--- config.mk ---
export PLATFORM = asap7
export DESIGN_NAME = prng_fill_scheduler_flat
export DESIGN_NICKNAME = d
export VERILOG_FILES = /design/src/rtl/prng_fill_scheduler_if.sv /design/src/rtl/prng_fill_scheduler.sv /design/src/flat_wrapper.sv
export SDC_FILE = /design/constraint.sdc
export NUM_CORES = 1
export LEC_CHECK = 0
export BUFFER_PORTS_ARGS = -buffer_cell BUFx2_ASAP7_75t_R
export CAP_MARGIN = 40
export CORE_UTILIZATION = 40
export CORNER = TC
export CTS_CLUSTER_DIAMETER = 30
export CTS_CLUSTER_SIZE = 16
export DETAILED_ROUTE_END_ITERATION = 6
export GPL_ROUTABILITY_DRIVEN = 0
export GPL_TIMING_DRIVEN = 0
export PLACE_DENSITY = 0.65
export REMOVE_ABC_BUFFERS = 1
export SYNTH_ARGS = -nofsm -noshare
export SYNTH_HDL_FRONTEND = slang
export SYNTH_SLANG_ARGS = --single-unit
--- constraint.sdc ---
# times in ps, capacitances in fF
create_clock -name clk -period 1245 [get_ports clk]
set_input_delay 124.5 -clock clk [delete_from_list [all_inputs] [get_ports clk]]
set_output_delay 124.5 -clock clk [all_outputs]
set_load 1 [all_outputs]
--- src/rtl/prng_fill_scheduler_if.sv ---
// Requester, response and engine signals of the PRNG fill scheduler.
// The scheduler uses the slave side and the requesters/engine use the master side.
`timescale 1ns/1ps
interface prng_fill_scheduler_if #(
  parameter int ADDR_W = 10,
  parameter int DATA_W = 32
);
  logic              req0_valid;
  logic              req0_ready;
  logic [DATA_W-1:0] req0_seed;
  logic [DATA_W-1:0] req0_n;
  logic [ADDR_W-1:0] req0_addr;
  logic              req1_valid;
  logic              req1_ready;
  logic [DATA_W-1:0] req1_seed;
  logic [DATA_W-1:0] req1_n;
  logic [ADDR_W-1:0] req1_addr;
  logic              resp0_done;
  logic              resp1_done;
  logic              resp0_err;
  logic              resp1_err;
  logic              eng_start;
  logic [DATA_W-1:0] eng_seed;
  logic [DATA_W-1:0] eng_n;
  logic [ADDR_W-1:0] eng_addr;
  logic              eng_busy;
  logic              eng_done;
  logic              active;
  logic              grant_id;

  modport slave (
    input  req0_valid, req0_seed, req0_n, req0_addr,
    input  req1_valid, req1_seed, req1_n, req1_addr,
    input  eng_busy, eng_done,
    output req0_ready, req1_ready,
    output resp0_done, resp1_done, resp0_err, resp1_err,
    output eng_start, eng_seed, eng_n, eng_addr,
    output active, grant_id
  );

  modport master (
    output req0_valid, req0_seed, req0_n, req0_addr,
    output req1_valid, req1_seed, req1_n, req1_addr,
    output eng_busy, eng_done,
    input  req0_ready, req1_ready,
    input  resp0_done, resp1_done, resp0_err, resp1_err,
    input  eng_start, eng_seed, eng_n, eng_addr,
    input  active, grant_id
  );
endinterface

--- src/rtl/prng_fill_scheduler.sv ---
// Round-robin scheduler that lets two requesters share one PRNG-to-BRAM fill engine,
// validating each job, launching the engine and returning a done/err pulse.
`timescale 1ns/1ps
module prng_fill_scheduler #(
  parameter int ADDR_W  = 10,
  parameter int DATA_W  = 32,
  parameter int TIMEOUT = 4096
) (
  input logic                  clk,
  input logic                  rst_n,
  prng_fill_scheduler_if.slave bus
);

  // state  | meaning
  // IDLE   | no job; pick a winner when any requester is valid
  // GRANT  | ready to the winner, payload captured
  // CHECK  | reject empty or out-of-range jobs
  // LAUNCH | one-cycle engine start pulse
  // WAIT   | wait for engine done rising edge or timeout
  // RESP   | one-cycle done/err pulse to the owner

  typedef enum logic [2:0] {
    S_IDLE,
    S_GRANT,
    S_CHECK,
    S_LAUNCH,
    S_WAIT,
    S_RESP
  } state_t;

  localparam int                CNT_W    = $clog2(TIMEOUT + 1);
  localparam logic [CNT_W-1:0]  CNT_LAST = CNT_W'(TIMEOUT - 1);
  localparam logic [DATA_W:0]   DEPTH    = (DATA_W + 1)'(1) << ADDR_W;

  state_t            state_q, state_d;
  logic              grant_q;
  logic              rr_q;
  logic              err_q, err_d;
  logic              done_q;
  logic [DATA_W-1:0] seed_q;
  logic [DATA_W-1:0] n_q;
  logic [ADDR_W-1:0] addr_q;
  logic [CNT_W-1:0]  cnt_q;

  logic              any_valid;
  logic              winner;
  logic              done_rise;
  logic              over_end;
  logic [DATA_W:0]   end_addr;

  assign any_valid = bus.req0_valid | bus.req1_valid;
  assign winner    = (bus.req0_valid & bus.req1_valid) ? rr_q : bus.req1_valid;
  assign done_rise = bus.eng_done & ~done_q;

  // One extra bit so a huge count cannot wrap back into range.
  assign end_addr  = (DATA_W + 1)'(addr_q) + {1'b0, n_q};
  assign over_end  = end_addr > DEPTH;

  always_ff @(posedge clk or negedge rst_n) begin
    if (!rst_n) begin
      state_q <= S_IDLE;
    end else begin
      state_q <= state_d;
    end
  end

  always_comb begin
    state_d = state_q;
    err_d   = err_q;
    unique case (state_q)
      S_IDLE: begin
        if (any_valid) state_d = S_GRANT;
      end
      S_GRANT: begin
        state_d = S_CHECK;
      end
      S_CHECK: begin
        if (n_q == '0) begin
          state_d = S_RESP;
          err_d   = 1'b0;
        end else if (over_end) begin
          state_d = S_RESP;
          err_d   = 1'b1;
        end else begin
          state_d = S_LAUNCH;
        end
      end
      S_LAUNCH: begin
        state_d = S_WAIT;
      end
      S_WAIT: begin
        // A completion edge in the last cycle still counts as done.
        if (done_rise) begin
          state_d = S_RESP;
          err_d   = 1'b0;
        end else if (cnt_q == CNT_LAST) begin
          state_d = S_RESP;
          err_d   = 1'b1;
        end
      end
      S_RESP: begin
        state_d = S_IDLE;
      end
      default: begin
        state_d = S_IDLE;
      end
    endcase
  end

  always_ff @(posedge clk or negedge rst_n) begin
    if (!rst_n) begin
      grant_q <= 1'b0;
      rr_q    <= 1'b0;
      err_q   <= 1'b0;
      done_q  <= 1'b0;
      seed_q  <= '0;
      n_q     <= '0;
      addr_q  <= '0;
      cnt_q   <= '0;
    end else begin
      done_q <= bus.eng_done;
      err_q  <= err_d;
      if (state_q == S_IDLE && any_valid) begin
        grant_q <= winner;
      end
      if (state_q == S_GRANT) begin
        rr_q   <= ~grant_q;
        seed_q <= grant_q ? bus.req1_seed : bus.req0_seed;
        n_q    <= grant_q ? bus.req1_n    : bus.req0_n;
        addr_q <= grant_q ? bus.req1_addr : bus.req0_addr;
      end
      if (state_q == S_LAUNCH) begin
        cnt_q <= '0;
      end else if (state_q == S_WAIT) begin
        cnt_q <= cnt_q + CNT_W'(1);
      end
    end
  end

  assign bus.req0_ready = (state_q == S_GRANT) & ~grant_q;
  assign bus.req1_ready = (state_q == S_GRANT) &  grant_q;
  assign bus.resp0_done = (state_q == S_RESP) & ~grant_q & ~err_q;
  assign bus.resp1_done = (state_q == S_RESP) &  grant_q & ~err_q;
  assign bus.resp0_err  = (state_q == S_RESP) & ~grant_q &  err_q;
  assign bus.resp1_err  = (state_q == S_RESP) &  grant_q &  err_q;
  assign bus.eng_start  = (state_q == S_LAUNCH);
  assign bus.eng_seed   = seed_q;
  assign bus.eng_n      = n_q;
  assign bus.eng_addr   = addr_q;
  assign bus.active     = (state_q != S_IDLE);
  assign bus.grant_id   = grant_q;

endmodule

--- src/flat_wrapper.sv ---
// flat-port wrapper written by rule: the top's interface ports become plain ports
module prng_fill_scheduler_flat 
#(
  parameter int ADDR_W  = 10,
  parameter int DATA_W  = 32,
  parameter int TIMEOUT = 4096
)
  (clk, rst_n, bus_req0_valid, bus_req0_seed, bus_req0_n, bus_req0_addr, bus_req1_valid, bus_req1_seed, bus_req1_n, bus_req1_addr, bus_eng_busy, bus_eng_done, bus_req0_ready, bus_req1_ready, bus_resp0_done, bus_resp1_done, bus_resp0_err, bus_resp1_err, bus_eng_start, bus_eng_seed, bus_eng_n, bus_eng_addr, bus_active, bus_grant_id);
  prng_fill_scheduler_if #(.ADDR_W(ADDR_W), .DATA_W(DATA_W)) bus_i ();
  input logic clk;
  input logic rst_n;
  input wire logic [$bits(bus_i.req0_valid)-1:0] bus_req0_valid;
  input wire logic [$bits(bus_i.req0_seed)-1:0] bus_req0_seed;
  input wire logic [$bits(bus_i.req0_n)-1:0] bus_req0_n;
  input wire logic [$bits(bus_i.req0_addr)-1:0] bus_req0_addr;
  input wire logic [$bits(bus_i.req1_valid)-1:0] bus_req1_valid;
  input wire logic [$bits(bus_i.req1_seed)-1:0] bus_req1_seed;
  input wire logic [$bits(bus_i.req1_n)-1:0] bus_req1_n;
  input wire logic [$bits(bus_i.req1_addr)-1:0] bus_req1_addr;
  input wire logic [$bits(bus_i.eng_busy)-1:0] bus_eng_busy;
  input wire logic [$bits(bus_i.eng_done)-1:0] bus_eng_done;
  output wire logic [$bits(bus_i.req0_ready)-1:0] bus_req0_ready;
  output wire logic [$bits(bus_i.req1_ready)-1:0] bus_req1_ready;
  output wire logic [$bits(bus_i.resp0_done)-1:0] bus_resp0_done;
  output wire logic [$bits(bus_i.resp1_done)-1:0] bus_resp1_done;
  output wire logic [$bits(bus_i.resp0_err)-1:0] bus_resp0_err;
  output wire logic [$bits(bus_i.resp1_err)-1:0] bus_resp1_err;
  output wire logic [$bits(bus_i.eng_start)-1:0] bus_eng_start;
  output wire logic [$bits(bus_i.eng_seed)-1:0] bus_eng_seed;
  output wire logic [$bits(bus_i.eng_n)-1:0] bus_eng_n;
  output wire logic [$bits(bus_i.eng_addr)-1:0] bus_eng_addr;
  output wire logic [$bits(bus_i.active)-1:0] bus_active;
  output wire logic [$bits(bus_i.grant_id)-1:0] bus_grant_id;
  assign bus_i.req0_valid = bus_req0_valid;
  assign bus_i.req0_seed = bus_req0_seed;
  assign bus_i.req0_n = bus_req0_n;
  assign bus_i.req0_addr = bus_req0_addr;
  assign bus_i.req1_valid = bus_req1_valid;
  assign bus_i.req1_seed = bus_req1_seed;
  assign bus_i.req1_n = bus_req1_n;
  assign bus_i.req1_addr = bus_req1_addr;
  assign bus_i.eng_busy = bus_eng_busy;
  assign bus_i.eng_done = bus_eng_done;
  assign bus_req0_ready = bus_i.req0_ready;
  assign bus_req1_ready = bus_i.req1_ready;
  assign bus_resp0_done = bus_i.resp0_done;
  assign bus_resp1_done = bus_i.resp1_done;
  assign bus_resp0_err = bus_i.resp0_err;
  assign bus_resp1_err = bus_i.resp1_err;
  assign bus_eng_start = bus_i.eng_start;
  assign bus_eng_seed = bus_i.eng_seed;
  assign bus_eng_n = bus_i.eng_n;
  assign bus_eng_addr = bus_i.eng_addr;
  assign bus_active = bus_i.active;
  assign bus_grant_id = bus_i.grant_id;
  prng_fill_scheduler #(.ADDR_W(ADDR_W), .DATA_W(DATA_W), .TIMEOUT(TIMEOUT)) u_core (.clk(clk), .rst_n(rst_n), .bus(bus_i));
endmodule
### After elaboration in Yosys (flattened, before gate mapping)

Index checks and enable logic that the tools add are counted.

* add/subtract/negate cells: 2
* $lt $le $gt $ge: 1
* eq/ne operators: 9
* muxes and demuxes: 17
* bitwise operators: 14
* reduce and logical (&&, ||, !) cells: 8

Operators with widths (number)
* 2-to-1 mux 32 bit: 2
* adder 10 x 32 -> 33 bit: 1
* > comparator 33 x 11 -> 1 bit (second input constant): 1
* logical NOT 32 bit: 1
* 2-to-1 mux 13 bit: 2
* 2-to-1 mux 3 bit: 5
* case mux 3 bit (5 select lines): 1
* adder 13 x 1 -> 13 bit (second input constant): 1
* == test 13 x 12 -> 1 bit (second input constant): 1
* bitwise AND 1 bit: 10
* 2-to-1 mux 10 bit: 1
* == test 3 x 2 -> 1 bit (second input constant): 2
* == test 3 bit (second input constant): 2
* != test 3 x 1 -> 1 bit (second input constant): 2
* 2-to-1 mux 1 bit: 5
* nonzero test 2 bit: 2
* == test 3 x 1 -> 1 bit (second input constant): 1
* logical NOT 3 bit: 1
* inverter 1 bit: 3
* AND reduction 3 bit: 1
* nonzero test 3 bit: 1
* != test 2 x 1 -> 1 bit (second input constant): 1
* case mux 1 bit (2 select lines): 1
* AND reduction 2 bit: 1
* 2 further kinds: 2

* register bits: 94
* output and inout bits: 83
* word-level logic and storage cells: 60

### Depth between registers and ports, before layout

Gate-level depths: netlist of the first run.

* depth after elaboration: 5
* depth in mapped cells: 11

### Worst setup path before layout of the first run

OpenSTA, ideal clock, no wires.

* kind: register to register
* start: reg u_core.n_q[16] (netlist: u_core.bus.eng_n[16])
* end: reg u_core.state_q[1]
* library setup time: 26.1 ps
* data arrival time: 448.8 ps
* required time: 1218.9 ps
* path slack: 770.0 ps
* stages on the path, launching flop included: 11
* path buffers: 1
* period minus slack after synthesis: 475.0 ps
* path through: DFFASRHQNx1 > BUFx6f > OR4x1 > OR3x2 > OR5x1 > OR2x2 > OR4x1 > AO222x2 > OR5x1 > OR4x2 > NAND2x1

* word-level cells in the longest chain between the ends: 5
* elaborated cells between the ends (all ways): 6

RTL lines
* from (decl): line prng_fill_scheduler.sv:41 `logic [DATA_W-1:0] n_q;`
* from (signal assigned): line prng_fill_scheduler.sv:129 `n_q <= grant_q ? bus.req1_n : bus.req0_n;`
* adder 10 x 32 -> 33 bit: line prng_fill_scheduler.sv:56 `assign end_addr = (DATA_W + 1)'(addr_q) + {1'b0, n_q};`
* > comparator 33 x 11 -> 1 bit: line prng_fill_scheduler.sv:57 `assign over_end = end_addr > DEPTH;`
* 2-to-1 mux 3 bit: line prng_fill_scheduler.sv:81 `end else if (over_end) begin`
* 2-to-1 mux 3 bit *: line prng_fill_scheduler.sv:78 `if (n_q == '0) begin`
* case mux 3 bit (5 select lines) *: line prng_fill_scheduler.sv:70 `unique case (state_q)`
* to (signal assigned): line prng_fill_scheduler.sv:63 `state_q <= state_d;`
* to (decl): line prng_fill_scheduler.sv:35 `state_t state_q, state_d;`

Every way passes the cells marked *; elsewhere a longest branch is shown, timed or not.
A chain may end at the register's enable or synchronous reset.

### Worst setup path after layout of the first run

* start: reg u_core.n_q[2] (netlist: u_core.bus.eng_n[2])
* end: reg u_core.state_q[2]

Same word-level chain as after synthesis.

==> impl_metrics.py, run 1 <==
metrics = {
    "run_status": {
        "outcome": "finished clean",
    },
    "detailed_routing": {
        "avgViaCountPerCell": 6.512,
        "first_pass_iters": 3,
        "wire_per_inst_um": 1.825,
        "ant_nets": 0,
        "drt_wl_total_um": 2227,
        "num_vias": 7945,
        "first_iter_violations": 213,
        "drcViolationCount": 0,
    },
    "critical_path": {
        "crit_required_ps": 1308,
        "end_kind": "flip-flop",
        "critPathKind": "flip-flop to flip-flop",
        "arrival_ps": 594,
        "crit_fanout": 8,
        "critical_path.slowest_cell": "DFFASRHQNx1",
        "cp_cell_sequence": "XNOR2x1, OR4x1, AO221x1, AO21x1, AO33x2, AO221x1, OR5x1, OR4x1, OA211x2",
        "critPathMaxStageDelay_ps": 99,
        "startpoint_type": "flip-flop",
    },
    "run": {
        "maxCapViolations": 0,
    },
    "place": {
        "hpwl_um": 1808,
        "port_buffers": 235,
    },
    "power_and_ir_drop": {
        "total_leakage_power_nw": 89.06,
        "switchingPower_mw": 0.3088,
        "irDropWorstVdd_mv": 2.744,
        "clock_power_share_pct": 7.6,
        "intPower_mw": 0.3862,
        "swShare_pct": 44.43,
        "powerDensity_nw_per_um2": 5521,
        "seq_power_share_pct": 31.3,
        "p_comb_share_pct": 61.1,
    },
    "clock_network": {
        "cts_sinks": 94,
        "cts_setup_buffers": 0,
        "clk_pin_slew_ps": 33,
        "cts_buffer_depth": 2,
        "cts_hold_buf": 0,
        "htree_num_levels": 3,
        "insertion_delay_ps": 68,
        "numCtsBuffers": 9,
        "cts_tree": "done",
        "post_cts_resized": 0,
        "cts_root_buf": "BUFx4",
    },
    "sta": {
        "maxSlewHeadroom_pct": 53.82,
        "hold_viol_final": 0,
        "worst_pin_slew_ps": 147.8,
        "fin_crit_sh_pct": 42.71,
        "final.setup.tns_ps": 0,
        "fin_crit_ps": 531.7,
        "skew_ps": 5.682,
        "rsz0062_at_grt": "false",
        "report.final.slew_viol_count": 0,
        "max_freq_mhz": 1881,
        "setup_viol": 0,
        "hold_ws_ps": 53.66,
    },
    "layout": {
        "drive_above_1_share_pct": 39.13,
        "diodes": 0,
        "nFillCells": 1385,
        "num-nets-final": 1253,
        "syn2layout_area_growth_pct": 25.25,
    },
    "grt": {
        "overflow": 0,
        "grtUsageTotal_pct": 8.405,
        "grt_pass1_wl_um": 3565,
        "grt_max_degree": 62,
        "grt_pass1_vias": 7398,
    },
    "floorplanning": {
        "core_um2": 247.8,
        "row_count": 58,
        "io_pins": 237,
        "die_w_um": 17.85,
        "dieArea_um2": 318.7,
        "die_height_um": 17.85,
        "start_util_pct": 40.57,
    },
    "synth": {
        "synth_seq_area_share_pct": 35.45,
        "synth_area_um2": 100.5,
        "synthArstFlopShare_pct": 100.0,
        "synth_ff_type": "DFFASRHQNx1",
        "ys_types": 40,
        "yosysWarnings": 1,
        "synth-seq-cells": 94,
        "avgSynthCellArea_um2": 0.1246,
        "synthCells": 807,
    },
    "worst_hold_path": {
        "hold_class": "primary input to async pin",
    },
}
==> cell type report <==
cell class / count / area, um^2 / share of cell area, %
sequential: 94 / 35.63 / 28.30
multi-input combinational: 482 / 52.65 / 41.81
tap: 116 / 3.383 / 2.686
tie: 94 / 4.112 / 3.265
clock inverter: 6 / 1.079 / 0.8569
inverter: 169 / 7.436 / 5.906
timing repair buffer: 249 / 20.53 / 16.30
clock buffer: 10 / 1.094 / 0.8685
==> cell usage after synthesis (8+ instances only) <==
cell type | instances | area [um^2]
OR2x2 | 15 | 1.312
DFFASRHQNx1 | 94 | 35.63
OR4x1 | 14 | 1.429
OA211x2 | 79 | 9.215
OR3x1 | 18 | 1.575
AND3x1 | 14 | 1.225
XOR2x2 | 9 | 1.443
BUFx2 | 52 | 3.791
AOI21x1 | 79 | 9.215
NAND2x1 | 92 | 8.048
XNOR2x2 | 12 | 1.925
INVx1 | 169 | 7.392
AND4x1 | 8 | 0.8165
OA21x2 | 19 | 1.939
OAI21x1 | 20 | 2.333
OR5x1 | 11 | 1.283
AO21x1 | 24 | 2.100
NOR2x1 | 12 | 1.050
AND2x2 | 17 | 1.487
==> per-stage QoR <==
| stage | cells | utilization, % | power (mW) | setup slack (ps) | area [um^2] |
|---|---|---|---|---|---|
| floorplan | 839 | - | 0.5488 | 480.2 | 99.79 |
| detailed placement | 1204 | 49.94 | 0.6487 | 715.6 | 123.7 |
| CTS | 1220 | 50.82 | 0.7013 | 710.4 | 125.9 |
| finish | 1220 | 50.82 | 0.6951 | 713.3 | 125.9 |
| global route | 1220 | 50.82 | 0.7298 | 696.1 | 125.9 |
| global placement | 1190 | 48.55 | 0.6545 | 377.0 | 120.3 |
==> power groups by stage <==
| stage | Sequential [mW] | Clock (mW) | Combinational [mW] |
|---|---|---|---|
| 2_1_floorplan | 0.209 | 0 | 0.339 |
| 3_3_place_gp | 0.220 | 0 | 0.434 |
| 3_5_place_dp | 0.221 | 0 | 0.428 |
| 4_1_cts | 0.218 | 0.0546 | 0.429 |
| 5_1_grt | 0.222 | 0.0570 | 0.450 |
| 6_report | 0.217 | 0.0530 | 0.425 |
==> placed cells by master, fill, tap and decap left out, types with 2 or more instances in the layout <==
cell type	synthesis	layout
AND2x2	17	17
AND3x1	14	14
AND4x1	8	8
AND5x1	4	4
AO211x2	3	3
AO21x1	24	24
AO221x1	3	3
AO32x1	3	3
AOI211x1	4	4
AOI21x1	79	79
BUFx10	0	5
BUFx2	52	234
BUFx24	0	3
BUFx4	0	9
BUFx6f	4	5
CKINVDCx6p67	0	2
DFFASRHQNx1	94	94
INVx1	169	168
INVx4	0	2
NAND2x1	92	92
NOR2x1	12	12
NOR3x1	3	3
OA211x2	79	79
OA21x2	19	19
OA22x2	2	2
OA31x2	2	2
OAI21x1	20	20
OAI22x1	4	4
OR2x2	15	15
OR3x1	18	18
OR4x1	14	14
OR4x2	2	2
OR5x1	11	11
TIEHIx1	1	94
XNOR2x1	2	2
XNOR2x2	12	12
XOR2x2	9	9
==> worst max-delay path: cells and delay by family (launching register included) <==
kind	cells	cell delay (ps)
DFF	1	99
and+or+nand+nor	3	157
AOI/OAI and AO/OA	5	225
xor gates and xnor gates	1	44
==> logic make-up (layout without fill, tap and decap cells) <==
group / Yosys count / in the layout / share of synthesized area (%)
buffers and inverters: 230 / 434 / 12.14
adders and majority gates: 1 / 1 / 0.1305
AOI/OAI and AO/OA: 247 / 247 / 29.14
DFF: 94 / 94 / 35.45
and+or+nand+nor: 211 / 211 / 19.41
other: 1 / 94 / 0.04351
xor gates and xnor gates: 23 / 23 / 3.698
==> registers in the layout, summed over array words and instances (netlist names) <==
signal,flops
u_core.bus.eng_addr,10
u_core.bus.eng_n,32
u_core.bus.eng_seed,32
u_core.bus.grant_id,1
u_core.cnt_q,13
u_core.done_q,1
u_core.err_q,1
u_core.rr_q,1
u_core.state_q,3
==> routing by layer <==
layer	vias to the layer above	wire, um	track usage, %
M1	3175	-	-
M4	123	249	4.505
M3	425	1022	15.75
M7	-	0	0
M5	0	106	2.517
M2	4222	848	18.83
M6	0	0	0
==> path summary, 6_finish.rpt <==
| kind | from | endpoint | slack (ps) | depth (start not counted) |
|---|---|---|---|---|
| max in group asynchronous | rst_n | u_core.bus.eng_seed[2]$_DFFE_PN0P_ | 1070 | 3 |
| max reg2reg | u_core.bus.eng_n[2]$_DFFE_PN0P_ | u_core.state_q[2]$_DFFE_PN0P_ | 713 | 9 |
| min in group clk | bus_eng_done | u_core.done_q$_DFF_PN0_ | 55 | 1 |
| min reg2reg | u_core.bus.eng_seed[3]$_DFFE_PN0P_ | u_core.bus.eng_seed[3]$_DFFE_PN0P_ | 56 | 1 |
| max | u_core.bus.eng_n[2]$_DFFE_PN0P_ | u_core.state_q[2]$_DFFE_PN0P_ | 713 | 9 |
| min | rst_n | u_core.cnt_q[8]$_DFFE_PN0P_ | 54 | 1 |
Power figures use the tool's default switching activity.
==> run 2: changes to the inputs <==
Settings changed: PLACE_DENSITY 0.65 to 0.68.
Clock period 1245 ps to 435 ps, I/O delays scaled along.
==> impl_metrics.py, run 2 (synthesis gave the netlist of run 1 again) <==
metrics = {
    "run_status": {
        "outcome": "finished, violations left",
        "violations": "setup timing",
    },
    "layout": {
        "num-nets-final": 1317,
        "fin_area_um2": 131.4,
        "nFillCells": 1381,
        "syn2layout_area_growth_pct": 30.70,
        "layout_common_cells": "239 x BUFx2, 168 x INVx1, 94 x DFFASRHQNx1, 94 x TIEHIx1, 92 x NAND2x1",
        "diodes": 0,
        "final_cells": 1284,
        "layout_commonest_cell": "BUFx2",
        "drive_above_1_share_pct": 42.64,
    },
    "sta": {
        "worst_pin_slew_ps": 152.9,
        "report.final.slew_viol_count": 0,
        "maxSlewHeadroom_pct": 52.22,
        "rsz0062_at_grt": "true",
        "fin_crit_sh_pct": 104.7,
        "max_freq_mhz": 2195,
        "hold_ws_ps": 2.268,
        "fin_crit_ps": 455.5,
        "setup_viol": 3,
        "worst_slack_ps": -20.50,
        "hold_viol_final": 0,
        "skew_ps": 4.653,
    },
    "place": {
        "dp_cells": 1203,
        "port_buffers": 235,
        "hpwl_um": 1812,
        "dpl_cell_area_um2": 123.6,
    },
    "detailed_routing": {
        "num_vias": 8414,
        "wire_per_inst_um": 1.833,
        "drcViolationCount": 0,
        "first_iter_violations": 152,
        "ant_nets": 0,
        "drt_wl_total_um": 2353,
        "first_pass_iters": 4,
        "avgViaCountPerCell": 6.553,
    },
    "grt": {
        "grt_pass1_wl_um": 3722,
        "grt_pass1_vias": 7888,
        "grtUsageTotal_pct": 8.847,
        "overflow": 0,
        "grt_max_degree": 63,
    },
    "clock_network": {
        "numCtsBuffers": 9,
        "insertion_delay_ps": 68,
        "cts_sinks": 94,
        "htree_num_levels": 3,
        "cts_buffer_depth": 2,
        "cts_root_buf": "BUFx4",
        "cts_tree": "done",
        "clk_pin_slew_ps": 31,
    },
    "critical_path": {
        "end_kind": "flip-flop",
        "startpoint_type": "flip-flop",
        "critPathKind": "flip-flop to flip-flop",
        "crit_required_ps": 498,
        "arrival_ps": 518,
        "crit_fanout": 6,
    },
    "floorplanning": {
        "start_util_pct": 40.57,
        "die_height_um": 17.85,
        "io_pins": 237,
        "die_w_um": 17.85,
        "row_count": 58,
        "core_um2": 247.8,
        "dieArea_um2": 318.7,
    },
    "run": {
        "maxCapViolations": 0,
    },
    "power_and_ir_drop": {
        "irDropWorstVdd_mv": 9.224,
        "powerDensity_nw_per_um2": 16000,
        "total_leakage_power_nw": 96.61,
    },
    "worst_hold_path": {
        "hold_class": "primary input to flip-flop",
    },
}
==> run 2: changes by cell type in the layout (fill, tap and decap cells not counted), moves of 2 or more <==
cell,previous run,this run
INVx3,1,3
INVx4,2,0
BUFx2,234,239
BUFx3,1,60
==> run 2: worst paths after layout <==
check	start	endpoint	slack (ps)	cells past startpoint
setup / recovery	u_core.bus.eng_addr[1]$_DFFE_PN0P_	u_core.state_q[2]$_DFFE_PN0P_	-21	10
hold / removal	bus_req1_valid	u_core.bus.grant_id$_DFFE_PN0P_	2	4
setup reg to reg	u_core.bus.eng_addr[1]$_DFFE_PN0P_	u_core.state_q[2]$_DFFE_PN0P_	-21	10
hold reg to reg	u_core.bus.eng_seed[29]$_DFFE_PN0P_	u_core.bus.eng_seed[29]$_DFFE_PN0P_	55	1
max in group asynchronous	rst_n	u_core.bus.eng_n[30]$_DFFE_PN0P_	378	3
min in group asynchronous	rst_n	u_core.cnt_q[8]$_DFFE_PN0P_	3	3
==> run 2: routing by layer <==
metal  global-route usage [%]  wire, um  share of wire, %  vias to the layer above
M1                          -         -                 -                     3302
M2                      18.66       829                35                     4476
M3                      17.18      1110                47                      508
M4                      4.931       295                13                      128
M5                      2.895       117               5.0                        0
M6                          0         0                 0                        0
M7                          0         0                 0                        -
==> run 2: cell type report <==
class                           instances  area [um^2]  area share, %
Multi-Input combinational cell        482        52.74          40.14
Sequential cell                        94        35.63          27.12
Timing Repair Buffer                  313        26.05          19.83
Inverter                              169        7.450          5.670
Tie cell                               94        4.112          3.129
Tap cell                              116        3.383          2.574
Clock inverter                          7        1.108         0.8433
Clock buffer                            9       0.9185         0.6991
==> run 2: worst max-delay path, stage by stage, from the launching register on <==
cell and delay [ps]:
DFFASRHQNx1 82, OA22x2 38, OR4x1 41, AO221x2 48
AO211x2 36, BUFx3 24, OR2x2 26, AO221x1 30
OR5x1 46, OR4x1 40, OA211x2 37
==> run 2: through the flow <==
step           setup WS, ps  setup TNS [ps]  total power, mW  utilization (%)
2_1_floorplan        -248.9          -19404            1.510                -
3_3_place_gp         -367.0          -27922            1.716            48.55
3_5_place_dp         -92.42          -254.6            1.854            49.88
4_1_cts              -21.96          -62.55            2.102            52.74
5_1_grt              -29.96          -82.72            2.199            53.03
6_report             -20.50          -55.14            2.103            53.03
==> run 2: power by group <==
part	switching [mW]	internal, mW	total (mW)
clock network	0.0992	0.0474	0.147
registers	0.132	0.427	0.559
logic	0.686	0.712	1.40
==> run 2: repair_timing <==
| action | in CTS | in global routing |
|---|---|---|
| setup endpoints to repair | 3 | 4 |
| hold buffers | 5 | 0 |
| pin swaps | 11 | 4 |
| endpoints found under the hold margin | 24 | 0 |
| resized for setup | 3 | 1 |
| setup buffers | 52 | 8 |
==> run 3: changes to the inputs <==
Settings changed: BUFFER_PORTS_ARGS -buffer_cell BUFx2_ASAP7_75t_R to unset, DONT_BUFFER_PORTS set to 1, PLACE_DENSITY 0.68 to unset.
==> impl_metrics.py, run 3 (synthesis gave the netlist of run 1 again) <==
metrics = {
    "run_status": {
        "outcome": "finished, violations left",
        "violations": "setup timing",
    },
    "layout": {
        "drive_above_1_share_pct": 38.06,
        "regArea_um2": 35.63,
        "final_cells": 1196,
        "multi_input_area_um2": 52.79,
        "nFillCells": 1332,
        "layout_commonest_cell": "INVx1",
        "layout_common_cells": "168 x INVx1, 157 x BUFx2, 94 x DFFASRHQNx1, 94 x TIEHIx1, 92 x NAND2x1",
        "syn2layout_area_growth_pct": 23.86,
        "num-nets-final": 1229,
        "diodes": 0,
    },
    "clock_network": {
        "insertion_delay_ps": 68,
        "cts_buffer_depth": 2,
        "cts_tree": "done",
        "numCtsBuffers": 9,
        "cts_sinks": 94,
        "clk_pin_slew_ps": 32,
        "cts_root_buf": "BUFx4",
        "htree_num_levels": 3,
    },
    "sta": {
        "worst_pin_slew_ps": 286.7,
        "setup_viol": 3,
        "max_freq_mhz": 2191,
        "report.final.slew_viol_count": 0,
        "fin_crit_ps": 456.5,
        "worst_slack_ps": -21.47,
        "hold_viol_final": 0,
        "skew_ps": 6.043,
        "maxSlewHeadroom_pct": 10.40,
        "rsz0062_at_grt": "true",
        "fin_crit_sh_pct": 104.9,
    },
    "place": {
        "dp_cells": 967,
        "hpwl_um": 1680,
        "port_buffers": 0,
    },
    "grt": {
        "grt_pass1_vias": 7599,
        "grt_pass1_wl_um": 3671,
        "grt_max_degree": 95,
        "overflow": 0,
        "grtUsageTotal_pct": 8.727,
    },
    "worst_hold_path": {
        "hold_class": "primary input to async pin",
    },
    "critical_path": {
        "crit_family": "compound AO/OA/AOI/OAI gates",
        "arrival_ps": 520,
        "end_kind": "flip-flop",
        "crit_required_ps": 498,
        "critPathKind": "flip-flop to flip-flop",
        "critPathBufInv": 2,
        "startpoint_type": "flip-flop",
        "critPathMaxStageDelay_ps": 79,
        "rrSetupSlack_ps": -21,
        "crit_fanout": 6,
        "cp_cell_sequence": "BUFx3, AND2x4, OA221x2, AO221x2, AO21x2, BUFx6f, OR2x2, AO222x2, OR5x1, OR4x1, OA211x2",
        "r2r_start": "u_core.bus.eng_addr[3]$_DFFE_PN0P_",
        "r2r_cells": 11,
        "worst_r2r_endpoint": "u_core.state_q[2]$_DFFE_PN0P_",
        "critical_path.slowest_cell": "DFFASRHQNx1",
    },
    "floorplanning": {
        "io_pins": 237,
        "core_um2": 247.8,
        "dieArea_um2": 318.7,
        "row_count": 58,
        "start_util_pct": 40.57,
        "die_height_um": 17.85,
        "die_w_um": 17.85,
    },
    "power_and_ir_drop": {
        "p_comb_share_pct": 65.6,
        "clock_power_share_pct": 7.4,
        "switchingPower_mw": 0.9030,
        "design_power_total_mw": 2.073,
        "powerDensity_nw_per_um2": 16650,
        "irDropWorstVdd_mv": 5.656,
        "seq_power_share_pct": 27.0,
        "intPower_mw": 1.170,
        "swShare_pct": 43.56,
        "total_leakage_power_nw": 91.83,
    },
    "detailed_routing": {
        "first_iter_violations": 209,
        "drcViolationCount": 0,
        "wire_per_inst_um": 1.943,
        "ant_nets": 0,
        "drt_wl_total_um": 2324,
        "avgViaCountPerCell": 6.787,
        "first_pass_iters": 4,
        "num_vias": 8117,
    },
    "run": {
        "maxCapViolations": 0,
    },
}
run 3: through the flow:
stage | area (um^2) | setup TNS [ps] | setup slack [ps] | hold WS [ps] | utilization, %
global placement | 103.2 | -27296 | -369.7 | 25.03 | 41.64
global route | 124.5 | -86.98 | -30.23 | 0.6484 | 50.25
detailed placement | 105.9 | -267.3 | -98.01 | 24.96 | 42.74
floorplan | 99.79 | -19404 | -248.9 | 22.34 | -
CTS | 123.8 | -71.35 | -25.70 | 2.982 | 49.95
finish | 124.5 | -58.84 | -21.47 | 3.623 | 50.25
run 3: timing repair:
item                                    4_1_cts  5_1_grt
hold endpoints to repair                    170        3
endpoints found under the setup margin        3        3
hold buffers                                156        1
setup buffers                                49        7
pin swaps                                    14        5
run 3: cell type report:
| type | count | share of cell area [%] |
|---|---|---|
| Clock inverter | 5 | 0.5738 |
| Inverter | 169 | 5.972 |
| Tie cell | 94 | 3.302 |
| Multi-Input combinational cell | 482 | 42.40 |
| Clock buffer | 11 | 0.9602 |
| Tap cell | 116 | 2.717 |
| Timing Repair Buffer | 225 | 15.46 |
| Sequential cell | 94 | 28.62 |
run 3: layer usage:
| metal | vias to the layer above | part of all wire [%] | track usage, % | routed length [um] |
|---|---|---|---|---|
| M1 | 3126 | - | - | - |
| M2 | 4375 | 37 | 19.54 | 868 |
| M3 | 489 | 47 | 16.75 | 1091 |
| M4 | 125 | 11 | 4.103 | 253 |
| M5 | 2 | 4.7 | 2.655 | 110 |
| M6 | 0 | 0 | 0 | 0 |
| M7 | - | 0 | 0 | 0 |
run 3: worst max path at each step:
stage / start / to / slack [ps] / cells past startpoint
after floorplan: u_core.bus.grant_id$_DFFE_PN0P_ / u_core.bus.eng_addr[0]$_DFFE_PN0P_ / -249 / 3
after global placement: u_core.bus.grant_id$_DFFE_PN0P_ / u_core.bus.eng_addr[1]$_DFFE_PN0P_ / -370 / 3
after detailed placement: u_core.bus.eng_n[2]$_DFFE_PN0P_ / u_core.state_q[2]$_DFFE_PN0P_ / -98 / 9
after CTS: u_core.bus.eng_addr[3]$_DFFE_PN0P_ / u_core.state_q[2]$_DFFE_PN0P_ / -26 / 11
after global routing: u_core.bus.eng_addr[3]$_DFFE_PN0P_ / u_core.state_q[2]$_DFFE_PN0P_ / -30 / 10
final: u_core.bus.eng_addr[3]$_DFFE_PN0P_ / u_core.state_q[2]$_DFFE_PN0P_ / -21 / 11
run 3: power by group through the flow:
| stage | clock network, mW | logic (mW) | registers [mW] |
|---|---|---|---|
| after global placement | 0 | 0.956 | 0.627 |
| after CTS | 0.157 | 1.35 | 0.561 |
| final | 0.153 | 1.36 | 0.560 |
| after floorplan | 0 | 0.913 | 0.597 |
| after global routing | 0.164 | 1.43 | 0.570 |
| after detailed placement | 0 | 1.08 | 0.634 |
run 3: tightest hold or removal path, cell delays in order:
cell and delay [ps]:
BUFx2 13, BUFx2 16, BUFx8 36
